$ cat src/rtl/aes_decrypt_round_ctrl.sv
// AES-128 decryption round sequencer.
// Drives the inverse key expander (decipher_new_en / round_key_en / round_num)
// and the inverse-round datapath (dp_load / dp_round_en / dp_final) for one
// ciphertext block. The block steps through IDLE -> LOAD -> ROUND x(NR-1) ->
// FINAL -> DONE, with datapath stall, synchronous abort and result backpressure.
//
// Handshake rules, used on both the request and the result side: a transfer
// happens on the rising edge where valid && ready are both high. The producer
// holds valid and its payload stable until that edge. ready may depend
// combinationally on the consumer's own state but never on valid. start_ready
// depends on key10_valid and abort, not on start_valid. out_valid comes from
// state only and stays high until out_ready is seen or an abort discards it.
//
// NR must stay at 10 while the attached key expander only handles AES-128.
// RW must be wide enough to hold NR (2**RW > NR).
module aes_decrypt_round_ctrl #(
  parameter int NR = 10,
  parameter int RW = 4
) (
  input  logic          clk,
  input  logic          reset_n,
  input  logic          start_valid,
  output logic          start_ready,
  input  logic          key10_valid,
  input  logic          stall,
  input  logic          abort,
  output logic          decipher_new_en,
  output logic          round_key_en,
  output logic [RW-1:0] round_num,
  output logic          dp_load,
  output logic          dp_round_en,
  output logic          dp_final,
  output logic          out_valid,
  input  logic          out_ready,
  output logic          busy,
  output logic [2:0]    dbg_state
);

  typedef enum logic [2:0] {
    S_IDLE  = 3'd0,
    S_LOAD  = 3'd1,
    S_ROUND = 3'd2,
    S_FINAL = 3'd3,
    S_DONE  = 3'd4
  } state_t;

  localparam logic [RW-1:0] LP_LAST_ROUND = RW'(NR - 1);
  localparam logic [RW-1:0] LP_NR         = RW'(NR);

  state_t        r_state;
  logic [RW-1:0] r_rcnt;
  logic          w_accept;
  logic          w_advance;

  // A request is taken when the requester is valid and the controller is ready.
  assign w_accept = start_valid && start_ready;

  // Enables fire only when the datapath can advance and nothing cancels the cycle.
  assign w_advance = !stall && !abort;

  // Sequencer: state and round counter. Abort wins over every other event,
  // including stall and out_ready. Stall is ignored in IDLE and DONE.
  always_ff @(posedge clk or negedge reset_n) begin
    if (!reset_n) begin
      r_state <= S_IDLE;
      r_rcnt  <= '0;
    end else if (r_state != S_IDLE && abort) begin
      r_state <= S_IDLE;
      r_rcnt  <= '0;
    end else begin
      case (r_state)
        S_IDLE: begin
          if (w_accept) begin
            r_state <= S_LOAD;
            r_rcnt  <= '0;
          end
        end
        S_LOAD: begin
          if (!stall) begin
            r_state <= S_ROUND;
            r_rcnt  <= RW'(1);
          end
        end
        S_ROUND: begin
          if (!stall) begin
            r_rcnt <= r_rcnt + 1'b1;
            if (r_rcnt == LP_LAST_ROUND) begin
              r_state <= S_FINAL;
            end
          end
        end
        S_FINAL: begin
          if (!stall) begin
            r_state <= S_DONE;
          end
        end
        S_DONE: begin
          if (out_ready) begin
            r_state <= S_IDLE;
            r_rcnt  <= '0;
          end
        end
        default: begin
          r_state <= S_IDLE;
          r_rcnt  <= '0;
        end
      endcase
    end
  end

  // Output decode from the registered state. round_num is 0 outside ROUND and
  // FINAL. start_ready is also held low while reset is asserted, so no output
  // rises during reset even if key10_valid is already high.
  always_comb begin
    start_ready     = 1'b0;
    decipher_new_en = 1'b0;
    round_key_en    = 1'b0;
    round_num       = '0;
    dp_load         = 1'b0;
    dp_round_en     = 1'b0;
    dp_final        = 1'b0;
    out_valid       = 1'b0;
    case (r_state)
      S_IDLE: begin
        start_ready = key10_valid && !abort && reset_n;
      end
      S_LOAD: begin
        decipher_new_en = w_advance;
        dp_load         = w_advance;
      end
      S_ROUND: begin
        round_num    = r_rcnt;
        round_key_en = w_advance;
        dp_round_en  = w_advance;
      end
      S_FINAL: begin
        round_num = LP_NR;
        dp_final  = w_advance;
      end
      S_DONE: begin
        out_valid = 1'b1;
      end
      default: begin
        start_ready = 1'b0;
      end
    endcase
  end

  assign busy      = (r_state != S_IDLE);
  assign dbg_state = r_state;

  // The key expander must never be loaded and advanced in the same cycle.
  a_key_ctrl_exclusive : assert property (
    @(posedge clk) disable iff (!reset_n) !(decipher_new_en && round_key_en)
  );

endmodule
$ cat config.mk
export PLATFORM = ihp-sg13g2
export DESIGN_NAME = aes_decrypt_round_ctrl
export DESIGN_NICKNAME = d
export VERILOG_FILES = /design/src/rtl/aes_decrypt_round_ctrl.sv
export SDC_FILE = /design/constraint.sdc
export NUM_CORES = 1
export LEC_CHECK = 0
export BUFFER_PORTS_ARGS = -buffer_cell sg13g2_buf_2
export CAP_MARGIN = 30
export CORE_AREA = 20 20 83 86
export CTS_BUF_LIST = sg13g2_buf_8 sg13g2_buf_16
export DETAILED_ROUTE_END_ITERATION = 6
export DIE_AREA = 0 0 103 106
export GPL_ROUTABILITY_DRIVEN = 1
export MAX_ROUTING_LAYER = Metal4
export PLACE_DENSITY = 0.53
export SETUP_SLACK_MARGIN = 0.3
export SYNTH_ARGS = -nofsm -noshare
export SYNTH_HDL_FRONTEND = slang
export SYNTH_SLANG_ARGS = --single-unit
$ cat constraint.sdc
create_clock -name clk -period 1.5 [get_ports clk]
set_input_delay 0.15 -clock clk [delete_from_list [all_inputs] [get_ports clk]]
set_output_delay 0.15 -clock clk [all_outputs]
set_load 0.02 [all_outputs]
; Word-level counts from Yosys, hierarchy flattened
; Cells that the tools add are included.
[totals]
rom_bits = 0
n_memories = 0
in_bits = 7
mem_bits_rw = 0
latchBits = 0
output_inout_bits = 15
regBits = 7
[classes]
n_eq_ne = 12
n_lt_le_gt_ge = 0
div_mod_pow = 0
bitwise_logic = 0
n_mux = 20
shift = 0
add_sub_neg = 1
reduce_logical = 11
mul = 0
[op_table]
columns = cell, n
row1 = 3-bit 2-to-1 mux, 7
row2 = 4-bit 2-to-1 mux, 5
row3 = 4-bit case mux with 5 select lines, 1
row4 = 3-bit inequality test (second input constant), 6
row5 = 3-bit case mux with 5 select lines, 1
row6 = 4-bit case mux with 2 select lines, 1
row7 = 3-bit by 2-bit == test with 1-bit output (second input constant), 2
row8 = 6-bit AND reduction, 1
row9 = 1-bit logical AND, 5
row10 = 1-bit 2-to-1 mux, 5
row11 = 5-bit AND reduction, 1
row12 = 4-bit by 1-bit adder with 4-bit output (second input constant), 1
row13 = 4-bit == test (second input constant), 1
row14 = 3-bit by 1-bit == test with 1-bit output (second input constant), 1
row15 = 3-bit == test (second input constant), 1
row16 = 3-bit logical NOT, 1
row17 = 3-bit nonzero test, 1
row18 = 1-bit logical NOT, 2
row19 = 2-bit inequality test (second input constant), 1

; Logic depth before layout (Yosys ltp)
; Gate-level depths: netlist (run 1).
[logic_depth]
ltp_word = 8
depth_mapped = 6

; Worst setup path after synthesis (run 1)
; Ideal clock, no wire load.
[synth_path]
path_kind = register -> register
start = reg r_state[0], in the netlist dbg_state[0]
end = reg r_rcnt[2]
path_stages_with_launch = 7
synth_period_minus_slack_ps = 1193
required_ps = 1383
path_buffers = 1
path_slack_ps = 307
arrival_time_ps = 1076
path_cell_list = dfrbpq_1 buf_8 nor2_1 nand3b_1 nor2_1 and3_1 a21o_1
[synth_via]
elab_chain_cells = 5
[synth_rtl]
columns = element, line
row1 = from (decl), 50  ; state_t r_state;
row2 = from (signal assigned), 65  ; r_state <= S_IDLE;
row3 = from (signal assigned), 68  ; r_state <= S_IDLE;
row4 = from (signal assigned), 74  ; r_state <= S_LOAD;
row5 = 3-bit logical NOT, "71, 123"
row6 = 1-bit 2-to-1 mux, 123  ; case (r_state)
row7 = 1-bit logical AND, 56  ; assign w_accept = start_valid && start_ready;
row8 = 3-bit inequality test (no source line), -
row9 = 5-bit AND reduction (no source line), -
row10 = to (signal assigned), 86  ; r_rcnt <= r_rcnt + 1'b1;
row11 = to (decl), 51  ; logic [RW-1:0] r_rcnt;
; Several ways; a longest one is shown, not always the timed one.
; A chain may end at the register's enable or synchronous reset.

; Final worst setup path (run 1)
[layout_path]
start = reg r_state[0], in the netlist dbg_state[0]
end = reg r_rcnt[1]
; Same word-level chain as after synthesis.

==> impl_metrics.toml, run 1 <==
[clocking]
cts_sinks = 7
cts_root_buf = "buf_8"
cts_buffers = 3
htreeDepth = 1
clockBufferDepth = 2
clkTransAtPathRegs_ps = 20
hold_buffers = 0
insertion_delay_ps = 120
cts_tree = "built"

[grt]
grt_max_degree = 9
grt_pass1_vias = 631
grtUsageTotal_pct = 4.53
antenna_found_initial = 0
grt_pass1_wl_mm = 3.87
grt.overflow.total = 0

[timing]
finalSetupTns_ps = 0
finClkSkew_ps = 1.21
slew_headroom_pct = 90.4
clock.fmax_mhz = 888
finalSetupViolCount = 0
hold_viol_final = 0
fin_crit_ps = 1130
fanout_violations = 0
grt_setup_unrepaired = "yes"
tightest_slew_ps = 240
fin_crit_sh_pct = 75.1
timing.final.max_slew_violations = 0

[detailed_routing]
viasPerCell = 5.82
post_drt_wl_per_cell_um = 22.7
first_pass_iters = 4
post-route-drc-count = 0
ant_nets = 0
drt-initial-drc-count = 23
wirelength_mm = 2.39
vias = 611

[cells_and_area]
insertedDiodeCount = 0
final_common_cell = "buf_2"
final_util_pct = 34.0
areaGrowthSynthToFinish_pct = 28.5
final_layout_size_suffix_gt1_share_pct = 29.5
finalNetCount = 113
multi_input_area_um2 = 579
seqCellArea_um2 = 345
nFillCells = 270
stdcell_count = 105
layout_common_cells = "23 x buf_2, 7 x inv_1"

[run]
maxCapViolCount = 0

[die]
design.core.area_um2 = 3770
initial_core_util_pct = 26.5
nWellTaps = 0
fp.dieW_um = 103
rows = 16
die_h_um = 106
dieArea_um2 = 10900
io_pins = 22

[critical_path]
start_kind = "flip-flop"
cp-end-kind = "flip-flop"
path_cells = "buf_1 -> nand2b_1 -> o21ai_1 -> a221oi_1 -> buf_2 -> o21ai_1 -> a21o_1"
cp_common_cell = "o21ai_1"
crit_path_top_delay_cell = "dfrbpq_2"
path_max_fanout = 8
max_stage_delay_ps = 220
rr_worst_depth = 7
critPathArrivalTime_ps = 1130
critPathRequiredTime_ps = 1500
path_class = "reg -> reg"

[yosys]
synthTopCellsByArea = "dfrbpq_1 34%, and2_1 5.4%, nand2b_1 5.4%"
synth.ff_latch_count = 7
synth_top_area_share_pct = 34.3
synthCells = 77
ys.flop_type = "dfrbpq_1"
synth-compound-area-share_pct = 16.5
yosysSeqAreaShare_pct = 34.3
synth_area_um2 = 1000
synth_comb_area_leader = "simple AND/OR/NAND/NOR gates"
yosysWarnings = 1
mappedNetlistNets = 84
synth-xor-area-share_pct = 0
synthMuxAreaShare_pct = 0
yosysTopAreaCell = "dfrbpq_1"
yosys.area_share.simple_pct = 40.5
syn_avg_cell_area_um2 = 13.0
yosysUniqueCellTypes = 25

[pwr]
power.total_mw = 0.981
switching_share_pct = 34.7
intPower_mw = 0.640
p_sw_mw = 0.341
power_density_nw_per_um2 = 764
ir_worst_vdd_mv = 2.18
p_leak_nw = 158
seqPwrFrac_pct = 36.2
p_clk_share_pct = 20.6
combPwrFrac_pct = 43.2

[placed_design]
gp_congestion = 0.629
portBuffers = 21
dp_hpwl_mm = 1.94
dp.cells = 98

[min_path]
hold_class = "in -> reg"
holdPathStages = 3

[status]
status = "completed"
-- routing by layer --
metal	track usage [%]	routed length [um]	vias to the layer above
Metal5	-	0	-
Metal4	0	34	0
Metal3	4.51	998	6
Metal2	9.10	1350	276
Metal1	-	-	329
-- final cells by class --
type	instances	area share [%]
Multi-Input combinational cell	59	45.1
Timing Repair Buffer	29	19.6
Clock buffer	3	5.51
Inverter	6	2.54
Clock inverter	1	0.424
Sequential cell	7	26.8
-- what timing repair did --
action                     in CTS  in global routing
setup endpoints to repair       6                  8
pin swaps                       2                  1
hold endpoints to repair        0                  0
setup buffers                   2                  1
gates resized for setup         0                  3
-- worst max-delay path: cells and delay by family, from the launching register on --
kind                   cells  cell delay, ps
AOI/OAI and AO/OA          4             440
buffers and inverters      2             260
DFF                        1             220
and+or+nand+nor            1             100
-- worst paths after layout --
path                                           from                       end  slack [ps]
min reg2reg                   r_rcnt[1]$_DFFE_PN0P_     r_rcnt[1]$_DFFE_PN0P_         340
min                                       out_ready  dbg_state[2]$_DFFE_PN0P_         240
max                        dbg_state[0]$_DFFE_PN0P_     r_rcnt[1]$_DFFE_PN0P_         370
max reg2reg                dbg_state[0]$_DFFE_PN0P_     r_rcnt[1]$_DFFE_PN0P_         370
max in group asynchronous                   reset_n     r_rcnt[2]$_DFFE_PN0P_        1200
min in group asynchronous                   reset_n  dbg_state[2]$_DFFE_PN0P_         280
-- cell families (layout without fill, tap and decap cells) --
group / Yosys count / in the layout
AO/OA/AOI/OAI: 16 / 16
buffers and inverters: 11 / 39
flip-flops: 7 / 7
AND/OR/NAND/NOR: 43 / 43
-- sequential cells by signal (all words and copies together), names as in the netlist --
register / cells
r_rcnt: 4
dbg_state: 3
-- power by group through the flow --
stage                     registers (mW)  clock network [mW]  logic, mW
after floorplan                    0.348                   0      0.291
after global placement             0.354                   0      0.394
after detailed placement           0.354                   0      0.392
after CTS                          0.352               0.207      0.405
after global routing               0.363               0.216      0.478
final                              0.355               0.202      0.424
-- synthesized netlist by cell type, drive strengths merged (2+ instances only) --
master,count
nor4,4
nand3,5
inv,6
o21ai,6
a21o,2
nand2,6
and2,6
nand2b,6
a221oi,2
a21oi,5
nor2,6
nand3b,2
or3,2
dfrbpq,7
buf,5
-- through the flow --
step	hold slack [ps]	area [um2]	setup WS [ps]
after floorplan	203	1000	307
after global placement	336	1170	301
after detailed placement	332	1170	266
after CTS	238	1260	346
after global routing	256	1280	261
final	244	1280	374
Note: power is estimated with default switching activity, not from simulation.
==> run 2: changes to the inputs <==
==> constraint.sdc (replaced) <==
create_clock -name clk -period 1.1 [get_ports clk]
set_input_delay 0.11 -clock clk [delete_from_list [all_inputs] [get_ports clk]]
set_output_delay 0.11 -clock clk [all_outputs]
set_load 0.02 [all_outputs]
==> run 2 against run 1 <==
Compared with the run above: sequential cell count is the same; via count rose by 19%; wire length grew 23%; clock skew fell by 0.56 ps; sequential share of layout area is 5.2 points lower; total power rose by 67%; final cell count increased by 20%; critical path depth did not move; count of clock-buffer cells in the layout stayed put; sequential power rose by 31%; final area grew 25%; worst hold slack worse by 24 ps.
==> impl_metrics.toml, run 2 (synthesized netlist as in run 1, its figures left out) <==
[die]
rows = 16
design.core.area_um2 = 3770
io_pins = 22
nWellTaps = 0
fp.dieW_um = 103
die_h_um = 106
initial_core_util_pct = 26.5
dieArea_um2 = 10900

[grt]
gr-usage-metal2_pct = 12.4
grt_pass1_vias = 696
grt_use_metal3_pct = 4.15
use_metal4_pct = 0
grtUsageTotal_pct = 5.36
grt_pass1_wl_mm = 4.55
grt.overflow.total = 0
antenna_found_initial = 0
grt_max_degree = 9
gr-max-usage-layer = "Metal2"

[pwr]
power_density_nw_per_um2 = 1020
p_leak_nw = 146
power.total_mw = 1.64
ir_worst_vdd_mv = 2.92

[timing]
clock.fmax_mhz = 955
finClkSkew_ps = 0.643
timing.final.max_slew_violations = 0
finalSetupViolCount = 0
fanout_violations = 0
fin_crit_sh_pct = 95.2
tightest_slew_ps = 222
fin_crit_ps = 1050
hold_viol_final = 0
slew_headroom_pct = 91.1
grt_setup_unrepaired = "yes"
finalSetupTns_ps = 0

[cells_and_area]
layout_common_cells = "23 x buf_2, 21 x buf_1, 9 x buf_8"
insertedDiodeCount = 0
largest_reg_flops = 4
finalNetCount = 134
final_common_cell = "buf_2"
final_layout_size_suffix_gt1_share_pct = 38.9
regMostFlops = "r_rcnt"
areaGrowthSynthToFinish_pct = 60.4

[status]
status = "completed"

[critical_path]
r2r-end = "dbg_state[0]$_DFFE_PN0P_"
rr_worst_depth = 7
start_kind = "flip-flop"
path_class = "reg -> reg"
cp-end-kind = "flip-flop"
path_max_fanout = 7
r2r_slack_ps = 50
r2r_start = "dbg_state[2]$_DFFE_PN0P_"
critPathRequiredTime_ps = 1100
critPathArrivalTime_ps = 1050

[clocking]
cts_root_buf = "buf_8"
cts_buffers = 3
clkTransAtPathRegs_ps = 20
clockBufferDepth = 2
cts_tree = "built"
htreeDepth = 1
cts_sinks = 7
insertion_delay_ps = 120
hold_buffers = 0

[placed_design]
dp_hpwl_mm = 2.09
portBuffers = 21
gp_congestion = 0.574

[run]
maxCapViolCount = 0

[detailed_routing]
ant_nets = 0
drt-initial-drc-count = 77
post-route-drc-count = 0
post_drt_wl_per_cell_um = 23.2
first_pass_iters = 4
wirelength_mm = 2.92
vias = 726
viasPerCell = 5.76

[min_path]
hold_start = "out_ready"
holdPathStages = 3
whs_endpoint = "dbg_state[2]$_DFFE_PN0P_"
hold_class = "in -> reg"
## run 2: worst max-delay path, stage by stage, from the launching register on
cell	delay, ps
dfrbpq_2	210
buf_1	100
buf_1	90
nor4_2	160
a221oi_1	110
buf_2	130
a21oi_2	60
nand2b_1	70
## run 2: report_power, final
group / switching, mW / internal (mW) / total (mW)
registers: 0.0371 / 0.429 / 0.466
logic: 0.455 / 0.432 / 0.887
clock network: 0.0823 / 0.203 / 0.285
total: 0.574 / 1.06 / 1.64
## run 2: cell type report
class	count	area, um2
repair buffers	50	503
clock inverters	1	5.44
fillers	244	2170
clock buffers	3	70.8
inverters	6	34.5
flip-flops and latches	7	347
multi-input cells	59	644
## run 2: what timing repair did
action | in CTS | in global routing
gates resized for setup | 17 | 5
endpoints found under the setup margin | 19 | 18
pin swaps | 9 | 7
setup buffers | 11 | 6
cloned | 0 | 0
## run 2: worst max path at each step
stage / from / to / slack (ps) / cells past startpoint
floorplan: dbg_state[0]$_DFFE_PN0P_ / r_rcnt[1]$_DFFE_PN0P_ / 60 / 6
global placement: dbg_state[1]$_DFFE_PN0P_ / dbg_state[0]$_DFFE_PN0P_ / 50 / 6
detailed placement: dbg_state[0]$_DFFE_PN0P_ / r_rcnt[2]$_DFFE_PN0P_ / 50 / 6
CTS: dbg_state[0]$_DFFE_PN0P_ / r_rcnt[2]$_DFFE_PN0P_ / 120 / 7
global route: dbg_state[0]$_DFFE_PN0P_ / r_rcnt[3]$_DFFE_PN0P_ / 0.4 / 7
finish: dbg_state[2]$_DFFE_PN0P_ / dbg_state[0]$_DFFE_PN0P_ / 50 / 7
## run 2: through the flow
| stage | instances | hold WS, ps | cell area [um2] | worst slack, ps | utilization [%] |
|---|---|---|---|---|---|
| after floorplan | 77 | 163 | 1040 | 57.9 | - |
| after global placement | 105 | 337 | 1250 | 50.8 | 33.0 |
| after detailed placement | 105 | 325 | 1250 | 50.6 | 33.0 |
| after CTS | 120 | 209 | 1530 | 116 | 40.5 |
| after global routing | 126 | 239 | 1600 | 0.363 | 42.5 |
| final | 126 | 220 | 1600 | 53.0 | 42.5 |
## run 2: routing by layer
metal	up-vias	routed length [um]
Metal5	-	0
Metal1	375	-
Metal4	0	186
Metal3	33	910
Metal2	318	1830
==> run 3: changes to the inputs <==
--- a/config.mk
+++ b/config.mk
@@ -5,6 +5,7 @@
 export SDC_FILE = /design/constraint.sdc
 export NUM_CORES = 1
 export LEC_CHECK = 0
+export ABC_AREA = 1
 export BUFFER_PORTS_ARGS = -buffer_cell sg13g2_buf_2
 export CAP_MARGIN = 30
 export CORE_AREA = 20 20 83 86
@@ -13,8 +14,9 @@
 export DIE_AREA = 0 0 103 106
 export GPL_ROUTABILITY_DRIVEN = 1
 export MAX_ROUTING_LAYER = Metal4
-export PLACE_DENSITY = 0.53
+export PLACE_DENSITY = 0.56
 export SETUP_SLACK_MARGIN = 0.3
+export SLEW_MARGIN = 20
 export SYNTH_ARGS = -nofsm -noshare
 export SYNTH_HDL_FRONTEND = slang
 export SYNTH_SLANG_ARGS = --single-unit
==> run 3 against run 2 <==
Compared with the run above: critical path type unchanged; sequential power grew 3%; combinational power fell by 4.4%; synthesized area up 9.6%; critical endpoint is now r_rcnt[2]$_DFFE_PN0P_.
==> impl_metrics.toml, run 3 <==
[critical_path]
max_stage_delay_ps = 200
crit_path_top_delay_cell = "dfrbpq_2"
r2r-end = "r_rcnt[2]$_DFFE_PN0P_"
cp_num_cells = 8
r2r_slack_ps = 150
cp-end-kind = "flip-flop"
critPathArrivalTime_ps = 950
r2r_start = "dbg_state[2]$_DFFE_PN0P_"
cp.buffers_inverters = 2
critPathRequiredTime_ps = 1100
startpoint = "dbg_state[2]$_DFFE_PN0P_"
path_class = "reg -> reg"
worstSetupEndpoint = "r_rcnt[2]$_DFFE_PN0P_"
rr_worst_depth = 8
critical_path.top_delay_family = "simple AND/OR/NAND/NOR gates"
path_cells = "buf_8 -> nor3_2 -> buf_1 -> nor2b_2 -> nor2b_2 -> nand2_2 -> nand2_1 -> nand2_1"
start_kind = "flip-flop"
path_max_fanout = 4

[clocking]
clkTransAtPathRegs_ps = 20
cts_buffers = 3
insertion_delay_ps = 120
cts_root_buf = "buf_8"
clockBufferDepth = 2
htreeDepth = 1
cts_sinks = 7
cts_tree = "built"

[cells_and_area]
nFillCells = 248
areaGrowthSynthToFinish_pct = 53.0
insertedDiodeCount = 0
layout_common_cells = "27 x nand2_1, 18 x buf_2, 14 x buf_1"
final_util_pct = 44.4
finalNetCount = 147
final_common_cell = "nand2_1"
regMostFlops = "r_rcnt"
design_area_um2 = 1680
largest_reg_flops = 4
final_layout_size_suffix_gt1_share_pct = 43.9

[pwr]
p_sw_mw = 0.566
p_clk_share_pct = 17.2
combPwrFrac_pct = 52.9
p_leak_nw = 142
intPower_mw = 1.04
ir_worst_vdd_mv = 23.2
seqPwrFrac_pct = 29.8
switching_share_pct = 35.3
power_density_nw_per_um2 = 956

[detailed_routing]
wirelength_mm = 2.86
first_pass_iters = 4
drt-initial-drc-count = 30
post_drt_wl_per_cell_um = 20.6
ant_nets = 0
viasPerCell = 5.01
vias = 697
post-route-drc-count = 0

[grt]
gr-max-usage-layer = "Metal2"
antenna_found_initial = 0
gr-usage-metal2_pct = 9.15
grt_pass1_vias = 753
use_metal4_pct = 0
grt_pass1_wl_mm = 4.52
grt.overflow.total = 0
grtUsageTotal_pct = 5.40
grt_max_degree = 8
grt_use_metal3_pct = 6.58

[die]
initial_core_util_pct = 29.0
design.core.area_um2 = 3770
rows = 16
fp.dieW_um = 103
die_h_um = 106
dieArea_um2 = 10900
io_pins = 22
nWellTaps = 0

[timing]
fin_crit_sh_pct = 86.4
finClkSkew_ps = 1.75
clock.fmax_mhz = 1050
finalSetupViolCount = 0
grt_setup_unrepaired = "yes"
slew_headroom_pct = 92.1
hold_viol_final = 0
finalSetupTns_ps = 0
fin_crit_ps = 951
fanout_violations = 0
timing.final.max_slew_violations = 0
tightest_slew_ps = 198

[yosys]
mappedNetlistNets = 104
yosysWarnings = 1
synthCells = 97
yosys.area_share.simple_pct = 56.1
synth_area_um2 = 1100
synth_top_area_share_pct = 31.3
yosysTopAreaCell = "dfrbpq_1"
synth.ff_latch_count = 7
yosysSeqAreaShare_pct = 31.3
synthMuxAreaShare_pct = 0
synthTopCellsByArea = "dfrbpq_1 31%, nand2_1 19%, nor2_1 7.9%"
yosys.cell_count.top_type = "nand2_1"
synthTopCellsByCount = "29 x nand2_1, 12 x nor2_1, 11 x inv_1"
synth-compound-area-share_pct = 4.14
syn_avg_cell_area_um2 = 11.3
synth_comb_area_leader = "simple AND/OR/NAND/NOR gates"
yosysUniqueCellTypes = 18
ys.flop_type = "dfrbpq_1"
synth-xor-area-share_pct = 0

[placed_design]
gp_congestion = 0.652
dpl-instance-area_um2 = 1300
portBuffers = 21
dp_hpwl_mm = 2.14

[min_path]
hold_start = "stall"
hold_class = "in -> reg"

[status]
status = "completed"

[run]
maxCapViolCount = 0
-- run 3: cell types whose count changed in the layout (fill, tap and decap cells not counted), moves of 3 or more --
cell,previous run,this run
a21oi_2,4,1
and2_1,6,0
buf_1,21,14
buf_2,23,18
inv_1,6,9
nand2_1,5,27
nand2_2,1,8
nand2b_1,5,0
nor2_1,3,7
nor2_2,3,9
nor3_2,0,4
nor4_2,3,0
o21ai_1,6,2
-- run 3: area by class of cell --
| class | count | area, um2 | share of cell area [%] |
|---|---|---|---|
| clock inverters | 1 | 5.44 | 0.325 |
| inverters | 13 | 87.1 | 5.19 |
| multi-input cells | 75 | 699 | 41.7 |
| repair buffers | 40 | 466 | 27.8 |
| flip-flops and latches | 7 | 348 | 20.8 |
| clock buffers | 3 | 70.8 | 4.22 |
-- run 3: routing by layer --
layer	wire length, um	up-vias
Metal5	0	-
Metal4	29	0
Metal3	1370	4
Metal2	1460	302
Metal1	-	391
-- run 3: cells by family after synthesis --
group	after synthesis
AOI/OAI and AO/OA	5
buffers and inverters	15
DFF	7
and+or+nand+nor	70
-- run 3: how the worst min path moves through the flow --
stage	cells past startpoint	slack, ps	to
final	2	210	dbg_state[2]$_DFFE_PN0P_
after global placement	2	310	r_rcnt[3]$_DFFE_PN0P_
after floorplan	1	190	dbg_state[2]$_DFFE_PN0P_
after global routing	2	230	dbg_state[2]$_DFFE_PN0P_
after CTS	2	210	dbg_state[2]$_DFFE_PN0P_
after detailed placement	2	320	r_rcnt[3]$_DFFE_PN0P_
-- run 3: worst reg2reg max path: stages (launching register included) --
cell	delay (ps)
dfrbpq_2	200
buf_8	80
nor3_2	140
buf_1	100
nor2b_2	100
nor2b_2	60
nand2_2	60
nand2_1	60
nand2_1	30
-- run 3: power by group through the flow --
stage	clock network, mW	registers (mW)	logic (mW)
floorplan	0	0.489	0.367
global placement	0	0.483	0.547
detailed placement	0	0.484	0.546
CTS	0.279	0.477	0.661
global route	0.291	0.483	0.931
finish	0.276	0.478	0.848
-- run 3: repair_timing --
item	CTS	global route
endpoints found under the hold margin	0	0
setup endpoints to repair	14	17
hold buffers	0	0
resized for setup	9	13
pin swaps	10	11
setup buffers	15	3
-- run 3: metrics by stage --
stage / std cells / power [mW] / hold WS [ps] / setup WS [ps]
final: 139 / 1.60 / 208 / 149
after global routing: 139 / 1.70 / 230 / 78.9
after CTS: 136 / 1.42 / 205 / 164
after detailed placement: 117 / 1.03 / 315 / 133
after global placement: 117 / 1.03 / 313 / 148
after floorplan: 97 / 0.856 / 192 / 145
